File: src/rtl/isa_pkg.sv
// Mary/Shelley accumulator-stack ISA: opcodes, FSM states, select codes and the
// per-opcode memory/write-back control tables shared by the control units.
package isa_pkg;

  localparam logic [4:0] OP_APUT = 5'b00000;
  localparam logic [4:0] OP_SPUT = 5'b00001;
  localparam logic [4:0] OP_AADD = 5'b00010;
  localparam logic [4:0] OP_ASUB = 5'b00011;
  localparam logic [4:0] OP_SPEK = 5'b00100;
  localparam logic [4:0] OP_SPOP = 5'b00101;
  localparam logic [4:0] OP_RPOP = 5'b00110;
  localparam logic [4:0] OP_JIMM = 5'b00111;
  localparam logic [4:0] OP_JACC = 5'b01000;
  localparam logic [4:0] OP_JCMP = 5'b01001;
  localparam logic [4:0] OP_JFNC = 5'b01011;
  localparam logic [4:0] OP_LORR = 5'b01111;
  localparam logic [4:0] OP_LAND = 5'b10000;
  localparam logic [4:0] OP_BKAC = 5'b10101;
  localparam logic [4:0] OP_BKRA = 5'b10110;

  typedef enum logic [2:0] {
    ST_FETCH  = 3'd0,
    ST_DECODE = 3'd1,
    ST_EXEC   = 3'd2,
    ST_MEM    = 3'd3,
    ST_WB     = 3'd4,
    ST_TRAP   = 3'd7
  } state_e;

  typedef enum logic [1:0] {CLS_ALU, CLS_MEM, CLS_WB, CLS_ILL} class_e;

  localparam logic [2:0] PC_NEXT    = 3'b000;
  localparam logic [2:0] PC_IMM_IND = 3'b001;
  localparam logic [2:0] PC_IMM     = 3'b010;
  localparam logic [2:0] PC_ACC     = 3'b100;
  localparam logic [2:0] PC_ACC_IND = 3'b101;
  localparam logic [2:0] PC_CMP     = 3'b110;
  localparam logic [2:0] PC_CMP_IND = 3'b111;

  localparam logic [1:0] MARY_MEM = 2'b00;
  localparam logic [1:0] MARY_ALU = 2'b01;
  localparam logic [1:0] MARY_IMM = 2'b10;

  localparam logic [1:0] SP_DEC = 2'b01;
  localparam logic [1:0] SP_INC = 2'b10;

  localparam logic       RA_MEM = 1'b0;
  localparam logic       RA_PC  = 1'b1;

  localparam logic [2:0] MSRC_MARY  = 3'b000;
  localparam logic [2:0] MSRC_RA    = 3'b001;
  localparam logic [2:0] MDST_PC    = 3'b000;
  localparam logic [2:0] MDST_IMM   = 3'b010;
  localparam logic [2:0] MDST_SPDEC = 3'b011;
  localparam logic [2:0] MDST_SP    = 3'b100;

  typedef struct packed {
    logic       reg_we;
    logic       mary_we;
    logic       shelley_we;
    logic       comp_we;
    logic       ra_we;
    logic       sp_we;
    logic [1:0] mary_src;
    logic [1:0] sp_src;
    logic       shelley_src;
    logic       ra_src;
    logic       reg_dst;
    logic       reg_data;
  } wb_ctrl_t;

  typedef struct packed {
    logic       rd;
    logic       wr;
    logic [2:0] src;
    logic [2:0] dst;
  } mem_ctrl_t;

  function automatic wb_ctrl_t wb_table(input logic [4:0] op);
    wb_ctrl_t c;
    c = '0;
    case (op)
      OP_APUT: begin
        c.mary_we = 1'b1; c.mary_src = MARY_IMM; c.shelley_we = 1'b1;
      end
      OP_AADD, OP_ASUB: begin c.mary_we = 1'b1; c.mary_src = MARY_ALU; end
      OP_LORR, OP_LAND: c.comp_we = 1'b1;
      OP_SPUT: begin c.sp_we = 1'b1; c.sp_src = SP_DEC; end
      OP_SPEK: begin c.mary_we = 1'b1; c.mary_src = MARY_MEM; end
      OP_SPOP: begin
        c.mary_we = 1'b1; c.mary_src = MARY_MEM; c.sp_we = 1'b1; c.sp_src = SP_INC;
      end
      OP_RPOP: begin
        c.ra_we = 1'b1; c.ra_src = RA_MEM; c.sp_we = 1'b1; c.sp_src = SP_INC;
      end
      OP_JFNC: begin c.ra_we = 1'b1; c.ra_src = RA_PC; end
      default: ;
    endcase
    return c;
  endfunction

  function automatic mem_ctrl_t mem_table(input logic [4:0] op);
    mem_ctrl_t m;
    m = '0;
    case (op)
      OP_SPUT: begin m.wr = 1'b1; m.src = MSRC_MARY; m.dst = MDST_SPDEC; end
      OP_SPEK, OP_SPOP, OP_RPOP: begin m.rd = 1'b1; m.dst = MDST_SP; end
      OP_BKAC: begin m.wr = 1'b1; m.src = MSRC_MARY; m.dst = MDST_IMM; end
      OP_BKRA: begin m.wr = 1'b1; m.src = MSRC_RA; m.dst = MDST_IMM; end
      default: ;
    endcase
    return m;
  endfunction

  function automatic logic [2:0] alu_table(input logic [4:0] op);
    case (op)
      OP_AADD: return 3'b010;
      OP_ASUB: return 3'b011;
      OP_LORR: return 3'b001;
      default: return 3'b000;
    endcase
  endfunction

endpackage

File: src/rtl/mcu_decode.sv
// Combinational opcode classifier: instruction class, memory access, write-back
// enables/selects, ALU operation and jump target select for the current opcode.
module mcu_decode
  import isa_pkg::*;
#(
  parameter int unsigned OPCODE_W = 5,
  parameter int unsigned ALUOP_W  = 3
) (
  input  logic [OPCODE_W-1:0] opcode_i,
  input  logic                flagbit_i,
  output class_e              cls_o,
  output mem_ctrl_t           mem_o,
  output wb_ctrl_t            wb_o,
  output logic [ALUOP_W-1:0]  aluop_o,
  output logic [2:0]          pcsrc_o,
  output logic                jcmp_o
);

  logic [4:0] op;
  logic       hi_nz;

  assign op    = opcode_i[4:0];
  assign hi_nz = (opcode_i >> 5) != '0;

  always_comb begin
    cls_o   = CLS_ILL;
    pcsrc_o = PC_NEXT;
    jcmp_o  = 1'b0;
    case (op)
      OP_AADD, OP_ASUB, OP_LORR, OP_LAND: cls_o = CLS_ALU;
      OP_SPUT, OP_SPEK, OP_SPOP, OP_RPOP, OP_BKAC, OP_BKRA: cls_o = CLS_MEM;
      OP_APUT: cls_o = CLS_WB;
      OP_JIMM, OP_JFNC: begin
        cls_o   = CLS_WB;
        pcsrc_o = flagbit_i ? PC_IMM_IND : PC_IMM;
      end
      OP_JACC: begin
        cls_o   = CLS_WB;
        pcsrc_o = flagbit_i ? PC_ACC_IND : PC_ACC;
      end
      OP_JCMP: begin
        cls_o   = CLS_WB;
        pcsrc_o = flagbit_i ? PC_CMP_IND : PC_CMP;
        jcmp_o  = 1'b1;
      end
      default: ;
    endcase
    if (hi_nz) cls_o = CLS_ILL;
  end

  assign mem_o   = mem_table(op);
  assign wb_o    = wb_table(op);
  assign aluop_o = ALUOP_W'(alu_table(op));

endmodule

File: src/rtl/multicycle_control_unit.sv
// Multicycle control FSM: FETCH/DECODE/EXEC/MEM/WB sequencing with memory
// handshake stalls, fetch timeout and a sticky trap on illegal opcodes.
module multicycle_control_unit
  import isa_pkg::*;
#(
  parameter int unsigned OPCODE_W      = 5,
  parameter int unsigned ALUOP_W       = 3,
  parameter int unsigned FETCH_TIMEOUT = 15
) (
  input  logic                CLK,
  input  logic                Reset,
  input  logic [OPCODE_W-1:0] OPCODE,
  input  logic                flagbit,
  input  logic                comp,
  input  logic                mem_ready,
  output logic                IRWrite,
  output logic                MemRead,
  output logic                MemWrite,
  output logic [2:0]          MemSrc,
  output logic [2:0]          MemDst,
  output logic                RegWrite,
  output logic                MaryWrite,
  output logic                ShelleyWrite,
  output logic                CompWrite,
  output logic                RAWrite,
  output logic                PCWrite,
  output logic                SPWrite,
  output logic [1:0]          MarySrc,
  output logic [1:0]          SPSrc,
  output logic                ShelleySrc,
  output logic                RASrc,
  output logic                RegDst,
  output logic                RegData,
  output logic                SrcA,
  output logic                SrcB,
  output logic [2:0]          PCSrc,
  output logic [ALUOP_W-1:0]  ALUOP,
  output logic [2:0]          state,
  output logic                illegal
);

  localparam int unsigned    CNT_W      = (FETCH_TIMEOUT > 1) ? $clog2(FETCH_TIMEOUT) : 1;
  localparam bit             TIMEOUT_EN = (FETCH_TIMEOUT != 0);
  localparam logic [CNT_W-1:0] CNT_LIMIT = CNT_W'(FETCH_TIMEOUT - 1);

  state_e             state_q, state_d;
  logic [CNT_W-1:0]   cnt_q, cnt_d;
  logic               illegal_q;
  logic               mem_rd_q, mem_wr_q;
  logic [2:0]         mem_src_q, mem_dst_q;
  wb_ctrl_t           wb_q;
  logic               pc_we_q, jcmp_q;
  logic [2:0]         pcsrc_q;
  logic [ALUOP_W-1:0] aluop_q;
  logic               srca_q, srcb_q;

  class_e             dec_cls;
  mem_ctrl_t          dec_mem;
  wb_ctrl_t           dec_wb;
  logic [ALUOP_W-1:0] dec_aluop;
  logic [2:0]         dec_pcsrc;
  logic               dec_jcmp;

  mcu_decode #(.OPCODE_W(OPCODE_W), .ALUOP_W(ALUOP_W)) u_decode (
    .opcode_i  (OPCODE),
    .flagbit_i (flagbit),
    .cls_o     (dec_cls),
    .mem_o     (dec_mem),
    .wb_o      (dec_wb),
    .aluop_o   (dec_aluop),
    .pcsrc_o   (dec_pcsrc),
    .jcmp_o    (dec_jcmp)
  );

  always_comb begin
    state_d = state_q;
    cnt_d   = cnt_q;
    case (state_q)
      ST_FETCH: begin
        if (mem_ready) begin
          state_d = ST_DECODE;
          cnt_d   = '0;
        end else if (TIMEOUT_EN && cnt_q == CNT_LIMIT) begin
          state_d = ST_TRAP;
        end else begin
          cnt_d = cnt_q + CNT_W'(1);
        end
      end
      ST_DECODE: begin
        case (dec_cls)
          CLS_ALU: state_d = ST_EXEC;
          CLS_MEM: state_d = ST_MEM;
          CLS_WB:  state_d = ST_WB;
          default: state_d = ST_TRAP;
        endcase
      end
      ST_EXEC: state_d = ST_WB;
      ST_MEM:  if (mem_ready) state_d = ST_WB;
      ST_WB:   state_d = ST_FETCH;
      default: state_d = ST_TRAP;
    endcase
  end

  // Outputs are loaded on the transition into the state that owns them, so each
  // appears on the first cycle of that state and write enables last one cycle.
  always_ff @(posedge CLK or posedge Reset) begin
    if (Reset) begin
      state_q   <= ST_FETCH;
      cnt_q     <= '0;
      illegal_q <= 1'b0;
      mem_rd_q  <= 1'b0;
      mem_wr_q  <= 1'b0;
      mem_src_q <= '0;
      mem_dst_q <= '0;
      wb_q      <= '0;
      pc_we_q   <= 1'b0;
      jcmp_q    <= 1'b0;
      pcsrc_q   <= PC_NEXT;
      aluop_q   <= '0;
      srca_q    <= 1'b0;
      srcb_q    <= 1'b0;
    end else begin
      state_q <= state_d;
      cnt_q   <= cnt_d;
      wb_q    <= '0;
      pc_we_q <= 1'b0;
      if (state_q == ST_WB) begin
        pcsrc_q <= PC_NEXT;
        jcmp_q  <= 1'b0;
      end
      if (state_q == ST_DECODE && state_d == ST_EXEC) begin
        aluop_q <= dec_aluop;
        srca_q  <= 1'b0;
        srcb_q  <= ~flagbit;
      end
      if (state_q == ST_DECODE && state_d == ST_MEM) begin
        mem_rd_q  <= dec_mem.rd;
        mem_wr_q  <= dec_mem.wr;
        mem_src_q <= dec_mem.src;
        mem_dst_q <= dec_mem.dst;
      end
      if (state_q == ST_MEM && state_d == ST_WB) begin
        mem_rd_q  <= 1'b0;
        mem_wr_q  <= 1'b0;
        mem_src_q <= '0;
        mem_dst_q <= '0;
      end
      if (state_q != ST_WB && state_d == ST_WB) begin
        wb_q    <= dec_wb;
        pc_we_q <= 1'b1;
        pcsrc_q <= dec_pcsrc;
        jcmp_q  <= dec_jcmp;
      end
      if (state_d == ST_TRAP) illegal_q <= 1'b1;
    end
  end

  // Fetch strobe and IR load follow the state directly; JCMP falls back to PC+2
  // on the comparison flag as seen during WB itself.
  assign MemRead      = mem_rd_q | (state_q == ST_FETCH && !Reset);
  assign IRWrite      = (state_q == ST_FETCH) && mem_ready && !Reset;
  assign MemWrite     = mem_wr_q;
  assign MemSrc       = mem_src_q;
  assign MemDst       = mem_dst_q;
  assign RegWrite     = wb_q.reg_we;
  assign MaryWrite    = wb_q.mary_we;
  assign ShelleyWrite = wb_q.shelley_we;
  assign CompWrite    = wb_q.comp_we;
  assign RAWrite      = wb_q.ra_we;
  assign SPWrite      = wb_q.sp_we;
  assign MarySrc      = wb_q.mary_src;
  assign SPSrc        = wb_q.sp_src;
  assign ShelleySrc   = wb_q.shelley_src;
  assign RASrc        = wb_q.ra_src;
  assign RegDst       = wb_q.reg_dst;
  assign RegData      = wb_q.reg_data;
  assign PCWrite      = pc_we_q;
  assign PCSrc        = (jcmp_q && !comp) ? PC_NEXT : pcsrc_q;
  assign ALUOP        = aluop_q;
  assign SrcA         = srca_q;
  assign SrcB         = srcb_q;
  assign state        = state_q;
  assign illegal      = illegal_q;

endmodule

File: config.mk
export PLATFORM = ihp-sg13g2
export DESIGN_NAME = multicycle_control_unit
export DESIGN_NICKNAME = d
export VERILOG_FILES = /design/src/rtl/isa_pkg.sv /design/src/rtl/mcu_decode.sv /design/src/rtl/multicycle_control_unit.sv
export SDC_FILE = /design/constraint.sdc
export NUM_CORES = 1
export LEC_CHECK = 0
export BUFFER_PORTS_ARGS = -buffer_cell sg13g2_buf_1
export CORE_UTILIZATION = 45
export DETAILED_ROUTE_END_ITERATION = 10
export GPL_TIMING_DRIVEN = 0
export PLACE_DENSITY_LB_ADDON = 0.2
export SLEW_MARGIN = 20
export SYNTH_ARGS = -nofsm -noshare
export SYNTH_HDL_FRONTEND = slang
export SYNTH_HIERARCHICAL = 1
export SYNTH_SLANG_ARGS = --single-unit
File: constraint.sdc
create_clock -name CLK -period 1.3 [get_ports CLK]
set_input_delay 0.26 -clock CLK [delete_from_list [all_inputs] [get_ports CLK]]
set_output_delay 0.26 -clock CLK [all_outputs]
set_load 0.01 [all_outputs]
==> impl_metrics.ini, run 1 <==
[status]
status = finished, final reports clean

[final_layout]
fin_nets = 343
design_area_um2 = 5049
syn2layout_area_growth_pct = 29.32
finish.utilization = 0.6008
num_antenna_cells = 0
drive_gt1_frac = 0.1536

[critical_path]
crit_slowest_cell = a221oi_1
crit_path_max_fanout = 8
crit_required_ns = 1.41
criticalPathCategory = in2reg
critical-path-max-stage-delay_ns = 0.19
path_delay_family = buffers and inverters
cp_num_buf_inv = 5
cp-start-kind = primary input
endpoint_kind = register
crit_chain = buf_16, buf_16, buf_16, xnor2_1, a221oi_1, nor2b_1, a22oi_1, nor2_2, buf_8, buf_2, mux2_1
path_common_cell = buf_16
cp_data_arrival_time_ns = 1.39

[floorplanning]
fp.coreArea_um2 = 8404
start_util = 0.4646
io_pins = 46
die_h_um = 128.2
tap_cells = 0
die_width_um = 128.2
row_count = 24
die-area_um2 = 16420

[synthesis]
ys_seq_area_frac = 0.4893
synth_cell_types = 36
yosys-top-cells-area = dfrbpq_1 49%, and2_1 6.0%, o21ai_1 5.1%, mux2_1 3.7%, buf_8 3.0%
avgSynthCellArea_um2 = 16.20
synth_top_area_share = 0.4893
synth_top_area_cell = dfrbpq_1
yosysWarnings = 4
synth_seq_cells = 39
syn_area_um2 = 3905
netlist_instances = 241

[timing]
relSlewSlack = 0.9029
hold_viol = 0
finalMaxSlewViolations = 0
period_needed_ns = 1.276
fmax_mhz = 783.6
clock_skew_ns = 0.005814
rsz0062_at_grt = yes
drv_fanout = 0
fin_crit_sh = 0.9817
worst_pin_slew_ns = 0.2434
setup_viol = 0

[pwr]
switchingPower_mw = 0.4248
p_per_area_nw_per_um2 = 507.0
seqPwrFrac = 0.677
p_int_mw = 2.135
ir_worst_vdd_mv = 3.094
p_clk_frac = 0.200
combPwrFrac = 0.123
p_leak_nw = 245.3
sw_frac_of_total = 0.1659

[placement]
post-dp-hpwl_mm = 5.260
placed_cell_area_um2 = 4404
place.gp.congestion = 0.4665
portBuffers = 43

[clock_network]
cts.root.buffer_cell = buf_4
tritoncts = built
cts.clk_slew.worst_paths_ns = 0.04
cts_made_buffers = 9
clock-sinks = 39
h-tree-depth = 3
ctsHoldBuffers = 0
clockBufferDepth = 2
insertion_delay_ns = 0.22

[routing]
drtIter0Drc = 123
final_antenna_net_count = 0
wl_mm = 7.204
vias_per_cell = 5.373
wl_per_cell_um = 21.70
via_count = 1784
drc = 0
firstDrtPassIters = 4

[grt]
grt_start_max_net_pins = 9
grt_usage = 0.05942
grt_pass1_vias = 1749
grt_pass1_wl_mm = 10.58
antenna_found_initial = 0
grt_overflow_total = 0

[hold_path]
hold_class = in2reg

[job]
cap_violations = 0
==> what timing repair did <==
action	4_1_cts	5_1_grt
gates resized for setup	31	27
pin swaps	7	8
setup endpoints to repair	31	25
setup buffers	11	8
==> tightest hold or removal path: cells and delay by family <==
family	cells	cell delay, ns
mux	1	0.11
buf+inv	1	0.05
simple gates	1	0.03
==> power by group through the flow <==
stage	registers (mW)	logic (mW)	clock network, mW
after floorplan	1.75	0.173	0
after global placement	1.75	0.244	0
after detailed placement	1.75	0.256	0
after CTS	1.73	0.274	0.527
after global routing	1.74	0.343	0.569
final	1.73	0.314	0.513
==> worst paths after layout <==
check                      startpoint         end  slack, ns  cells after the start
hold reg to reg               illegal     illegal       0.29                      2
max in group asynchronous       Reset   MemSrc[0]       0.30                      5
min in group asynchronous       Reset    state[1]       0.42                      3
hold / removal              OPCODE[4]  pcsrc_q[1]       0.27                      3
setup reg to reg             state[0]    cnt_q[3]       0.23                      6
setup / recovery            OPCODE[2]  pcsrc_q[2]       0.02                     11
==> layout by cell type (no fill, tap or decap), types with 8 or more instances in the layout <==
cell type | netlist | final
and2_1 | 26 | 26
dfrbpq_1 | 39 | 37
inv_1 | 18 | 19
nand3_1 | 11 | 11
nor3_1 | 11 | 11
nor2_1 | 13 | 12
buf_1 | 16 | 76
mux2_1 | 8 | 8
buf_16 | 1 | 11
a21oi_1 | 8 | 8
o21ai_1 | 22 | 22
tielo | 2 | 8
nand2b_1 | 9 | 9
buf_4 | 2 | 12
==> state kept, by name, summed over array words and instances (netlist names), 2 cells and up <==
register	count
pcsrc_q	3
MemSrc	3
SPSrc	2
state	3
MarySrc	2
ALUOP	3
cnt_q	4
MemDst	3
==> through the flow <==
step / hold slack [ns] / cells / setup TNS (ns) / power, mW / worst slack [ns]
final: 0.2669 / 332 / 0 / 2.560 / 0.02381
after CTS: 0.2554 / 327 / 0 / 2.534 / 0.00008105
after global placement: 0.2686 / 290 / -15.50 / 1.996 / -0.4295
after floorplan: 0.2655 / 247 / -0.7116 / 1.925 / -0.07506
after global routing: 0.2500 / 332 / -0.1707 / 2.651 / -0.03070
after detailed placement: 0.2807 / 309 / -16.61 / 2.009 / -0.8601
==> Yosys cell counts, drive strengths merged <==
library cell and number:
nand3 11, or4 1, and3 1, and4 2, nand3b 2, nand2 8
buf 28, or3 1, inv 20, and2 27, a221oi 2, a21oi 8
a22oi 6, nor4 2, a21o 1, mux2 8, nor2 14, or2 3
xnor2 2, nand2b 10, dfrbpq 39, nor2b 9, o21ai 22, tielo 2
nand4 1, nor3 11
==> cell type report <==
| class | instances | area (um^2) |
|---|---|---|
| Multi-Input combinational cell | 152 | 1530 |
| Inverter | 20 | 112.5 |
| Buffer | 23 | 346.6 |
| Clock inverter | 1 | 5.443 |
| Timing Repair Buffer | 80 | 952.6 |
| Sequential cell | 39 | 1914 |
| Clock buffer | 9 | 130.6 |
| Fill cell | 447 | 3355 |
| Tie cell | 8 | 58.06 |
==> kinds of logic after synthesis <==
| kind of cell | count (synthesis) | synth area share |
|---|---|---|
| AND/OR/NAND/NOR | 103 | 0.2482 |
| AO/OA/AOI/OAI | 39 | 0.09707 |
| multiplexers | 8 | 0.03718 |
| XOR/XNOR | 2 | 0.007435 |
| other | 2 | 0.003718 |
| buffers and inverters | 48 | 0.1171 |
| flip-flops | 39 | 0.4893 |
==> metal layers <==
metal | routed length (um) | vias up | part of all wire | global-route usage
Metal3 | 3033 | 17 | 0.42 | 0.09333
Metal4 | 98 | 2 | 0.014 | 0.001460
Metal5 | 7 | - | 0.00097 | 0
Metal2 | 4065 | 764 | 0.56 | 0.1495
Metal1 | - | 1001 | - | -
Power figures use the tool's default switching activity.
==> run 2: changes to the inputs <==
- CAP_MARGIN: unset -> 5
- clock period: 1.3 -> 1.15 ns (I/O delays scaled with it)
==> impl_metrics.ini, run 2 (synthesized netlist as in run 1, its figures left out) <==
[critical_path]
crit_slowest_cell = a221oi_1
path_delay_family = simple AND/OR/NAND/NOR gates
criticalPathCategory = in2reg
critical-path-max-stage-delay_ns = 0.18
cp-start-kind = primary input
cp_data_arrival_time_ns = 1.36
endpoint_kind = register
crit_chain = buf_16, nand2b_1, xnor2_1, a221oi_1, nor2b_2, a22oi_1, nor2_2, buf_8, buf_8, mux2_1
path_common_cell = buf_8
critical_path_depth = 10
crit_required_ns = 1.26
crit_path_max_fanout = 4
cp_num_buf_inv = 3
reg2reg_depth = 8

[placement]
place.gp.congestion = 0.4664
portBuffers = 43
place_inst = 310
placed_cell_area_um2 = 4422
post-dp-hpwl_mm = 5.584
place_ws_ns = -1.002

[timing]
fmax_mhz = 804.6
worst_slack_ns = -0.09283
finalMaxSlewViolations = 0
setup_viol = 16
fin_crit_sh = 1.081
relSlewSlack = 0.9031
drv_fanout = 0
period_needed_ns = 1.243
worst_pin_slew_ns = 0.2429
clock_skew_ns = 0.004585
rsz0062_at_grt = yes
hold_viol = 0

[routing]
via_count = 1908
final_antenna_net_count = 0
wl_per_cell_um = 23.15
firstDrtPassIters = 4
drc = 0
vias_per_cell = 5.499
wl_mm = 8.034
drtIter0Drc = 153

[floorplanning]
row_count = 24
die_width_um = 128.2
fp.coreArea_um2 = 8404
die_h_um = 128.2
io_pins = 46
tap_cells = 0
die-area_um2 = 16420
start_util = 0.4646

[clock_network]
clockBufferDepth = 2
h-tree-depth = 3
tritoncts = built
cts.root.buffer_cell = buf_4
cts.clk_slew.worst_paths_ns = 0.04
insertion_delay_ns = 0.23
clock-sinks = 39
cts_made_buffers = 9
ctsHoldBuffers = 0

[grt]
grt_pass1_vias = 1858
grt_overflow_total = 0
grt_usage = 0.06849
antenna_found_initial = 0
grt_start_max_net_pins = 9
grt_pass1_wl_mm = 11.97

[final_layout]
final_common_cell = buf_1
largest_reg_flops = 4
design_area_um2 = 5198
final_cells = 347
finish.utilization = 0.6185
most-common-layout-cells = 89 x buf_1, 37 x dfrbpq_1, 26 x and2_1, 22 x o21ai_1, 19 x inv_1
top_register = cnt_q
fill_cells = 440
fin_nets = 358
syn2layout_area_growth_pct = 33.13
num_antenna_cells = 0
drive_gt1_frac = 0.1614

[hold_path]
hold_class = in2reg
holdPathStages = 3

[status]
violations = setup timing
status = finished with violations

[pwr]
ir_worst_vdd_mv = 5.235
finalPower_mw = 2.905
p_leak_nw = 237.0
p_per_area_nw_per_um2 = 558.9

[job]
cap_violations = 0
[run 2: report_power, final]
part           internal [mW]  switching [mW]  total, mW
Combinational          0.187           0.165      0.353
Sequential              1.93          0.0298       1.96
Clock                  0.289           0.304      0.593
Total                   2.41           0.499       2.91
[run 2: timing repair]
| item | CTS | global route |
|---|---|---|
| endpoints found under the setup margin | 33 | 31 |
| pin swaps | 11 | 10 |
| hold endpoints to repair | 0 | 0 |
| setup buffers | 18 | 18 |
| resized for setup | 45 | 20 |
[run 2: final timing paths]
path | startpoint | end | slack (ns)
min in group asynchronous | Reset | state[2] | 0.34
max | OPCODE[0] | pcsrc_q[2] | -0.09
min reg2reg | illegal | illegal | 0.29
max in group asynchronous | Reset | RegData | 0.34
max reg2reg | state[1] | pcsrc_q[2] | 0.04
min | flagbit | SrcB | 0.25
[run 2: cell type report]
type,instances,area [um^2],share of cell area
Sequential cell,39,1914,0.3682
Tie cell,8,58.06,0.01117
Clock buffer,9,130.6,0.02513
Multi-Input combinational cell,152,1540,0.2963
Clock inverter,1,5.443,0.001047
Timing Repair Buffer,94,1054,0.2028
Buffer,24,379.2,0.07295
Inverter,20,116.1,0.02234
[run 2: worst register-to-register path, stage by stage, from the launching register on]
cell      delay [ns]
dfrbpq_2        0.21
buf_16          0.08
buf_8           0.08
nor2b_2         0.09
a22oi_1         0.11
nor2_2          0.10
buf_8           0.11
buf_8           0.07
mux2_1          0.15
[run 2: layer usage]
layer   track usage  vias to the layer above  wire (um)
Metal5            0                        -          0
Metal3      0.09889                       64       3288
Metal4            0                        0        322
Metal1            -                     1022          -
Metal2       0.1855                      822       4424
[run 2: metrics by stage]
step	hold WS (ns)	TNS (ns)
5_1_grt	0.2335	-1.570
3_5_place_dp	0.2778	-19.88
3_3_place_gp	0.2736	-23.78
2_1_floorplan	0.2652	-2.560
4_1_cts	0.2442	-0.5326
6_report	0.2524	-0.7768
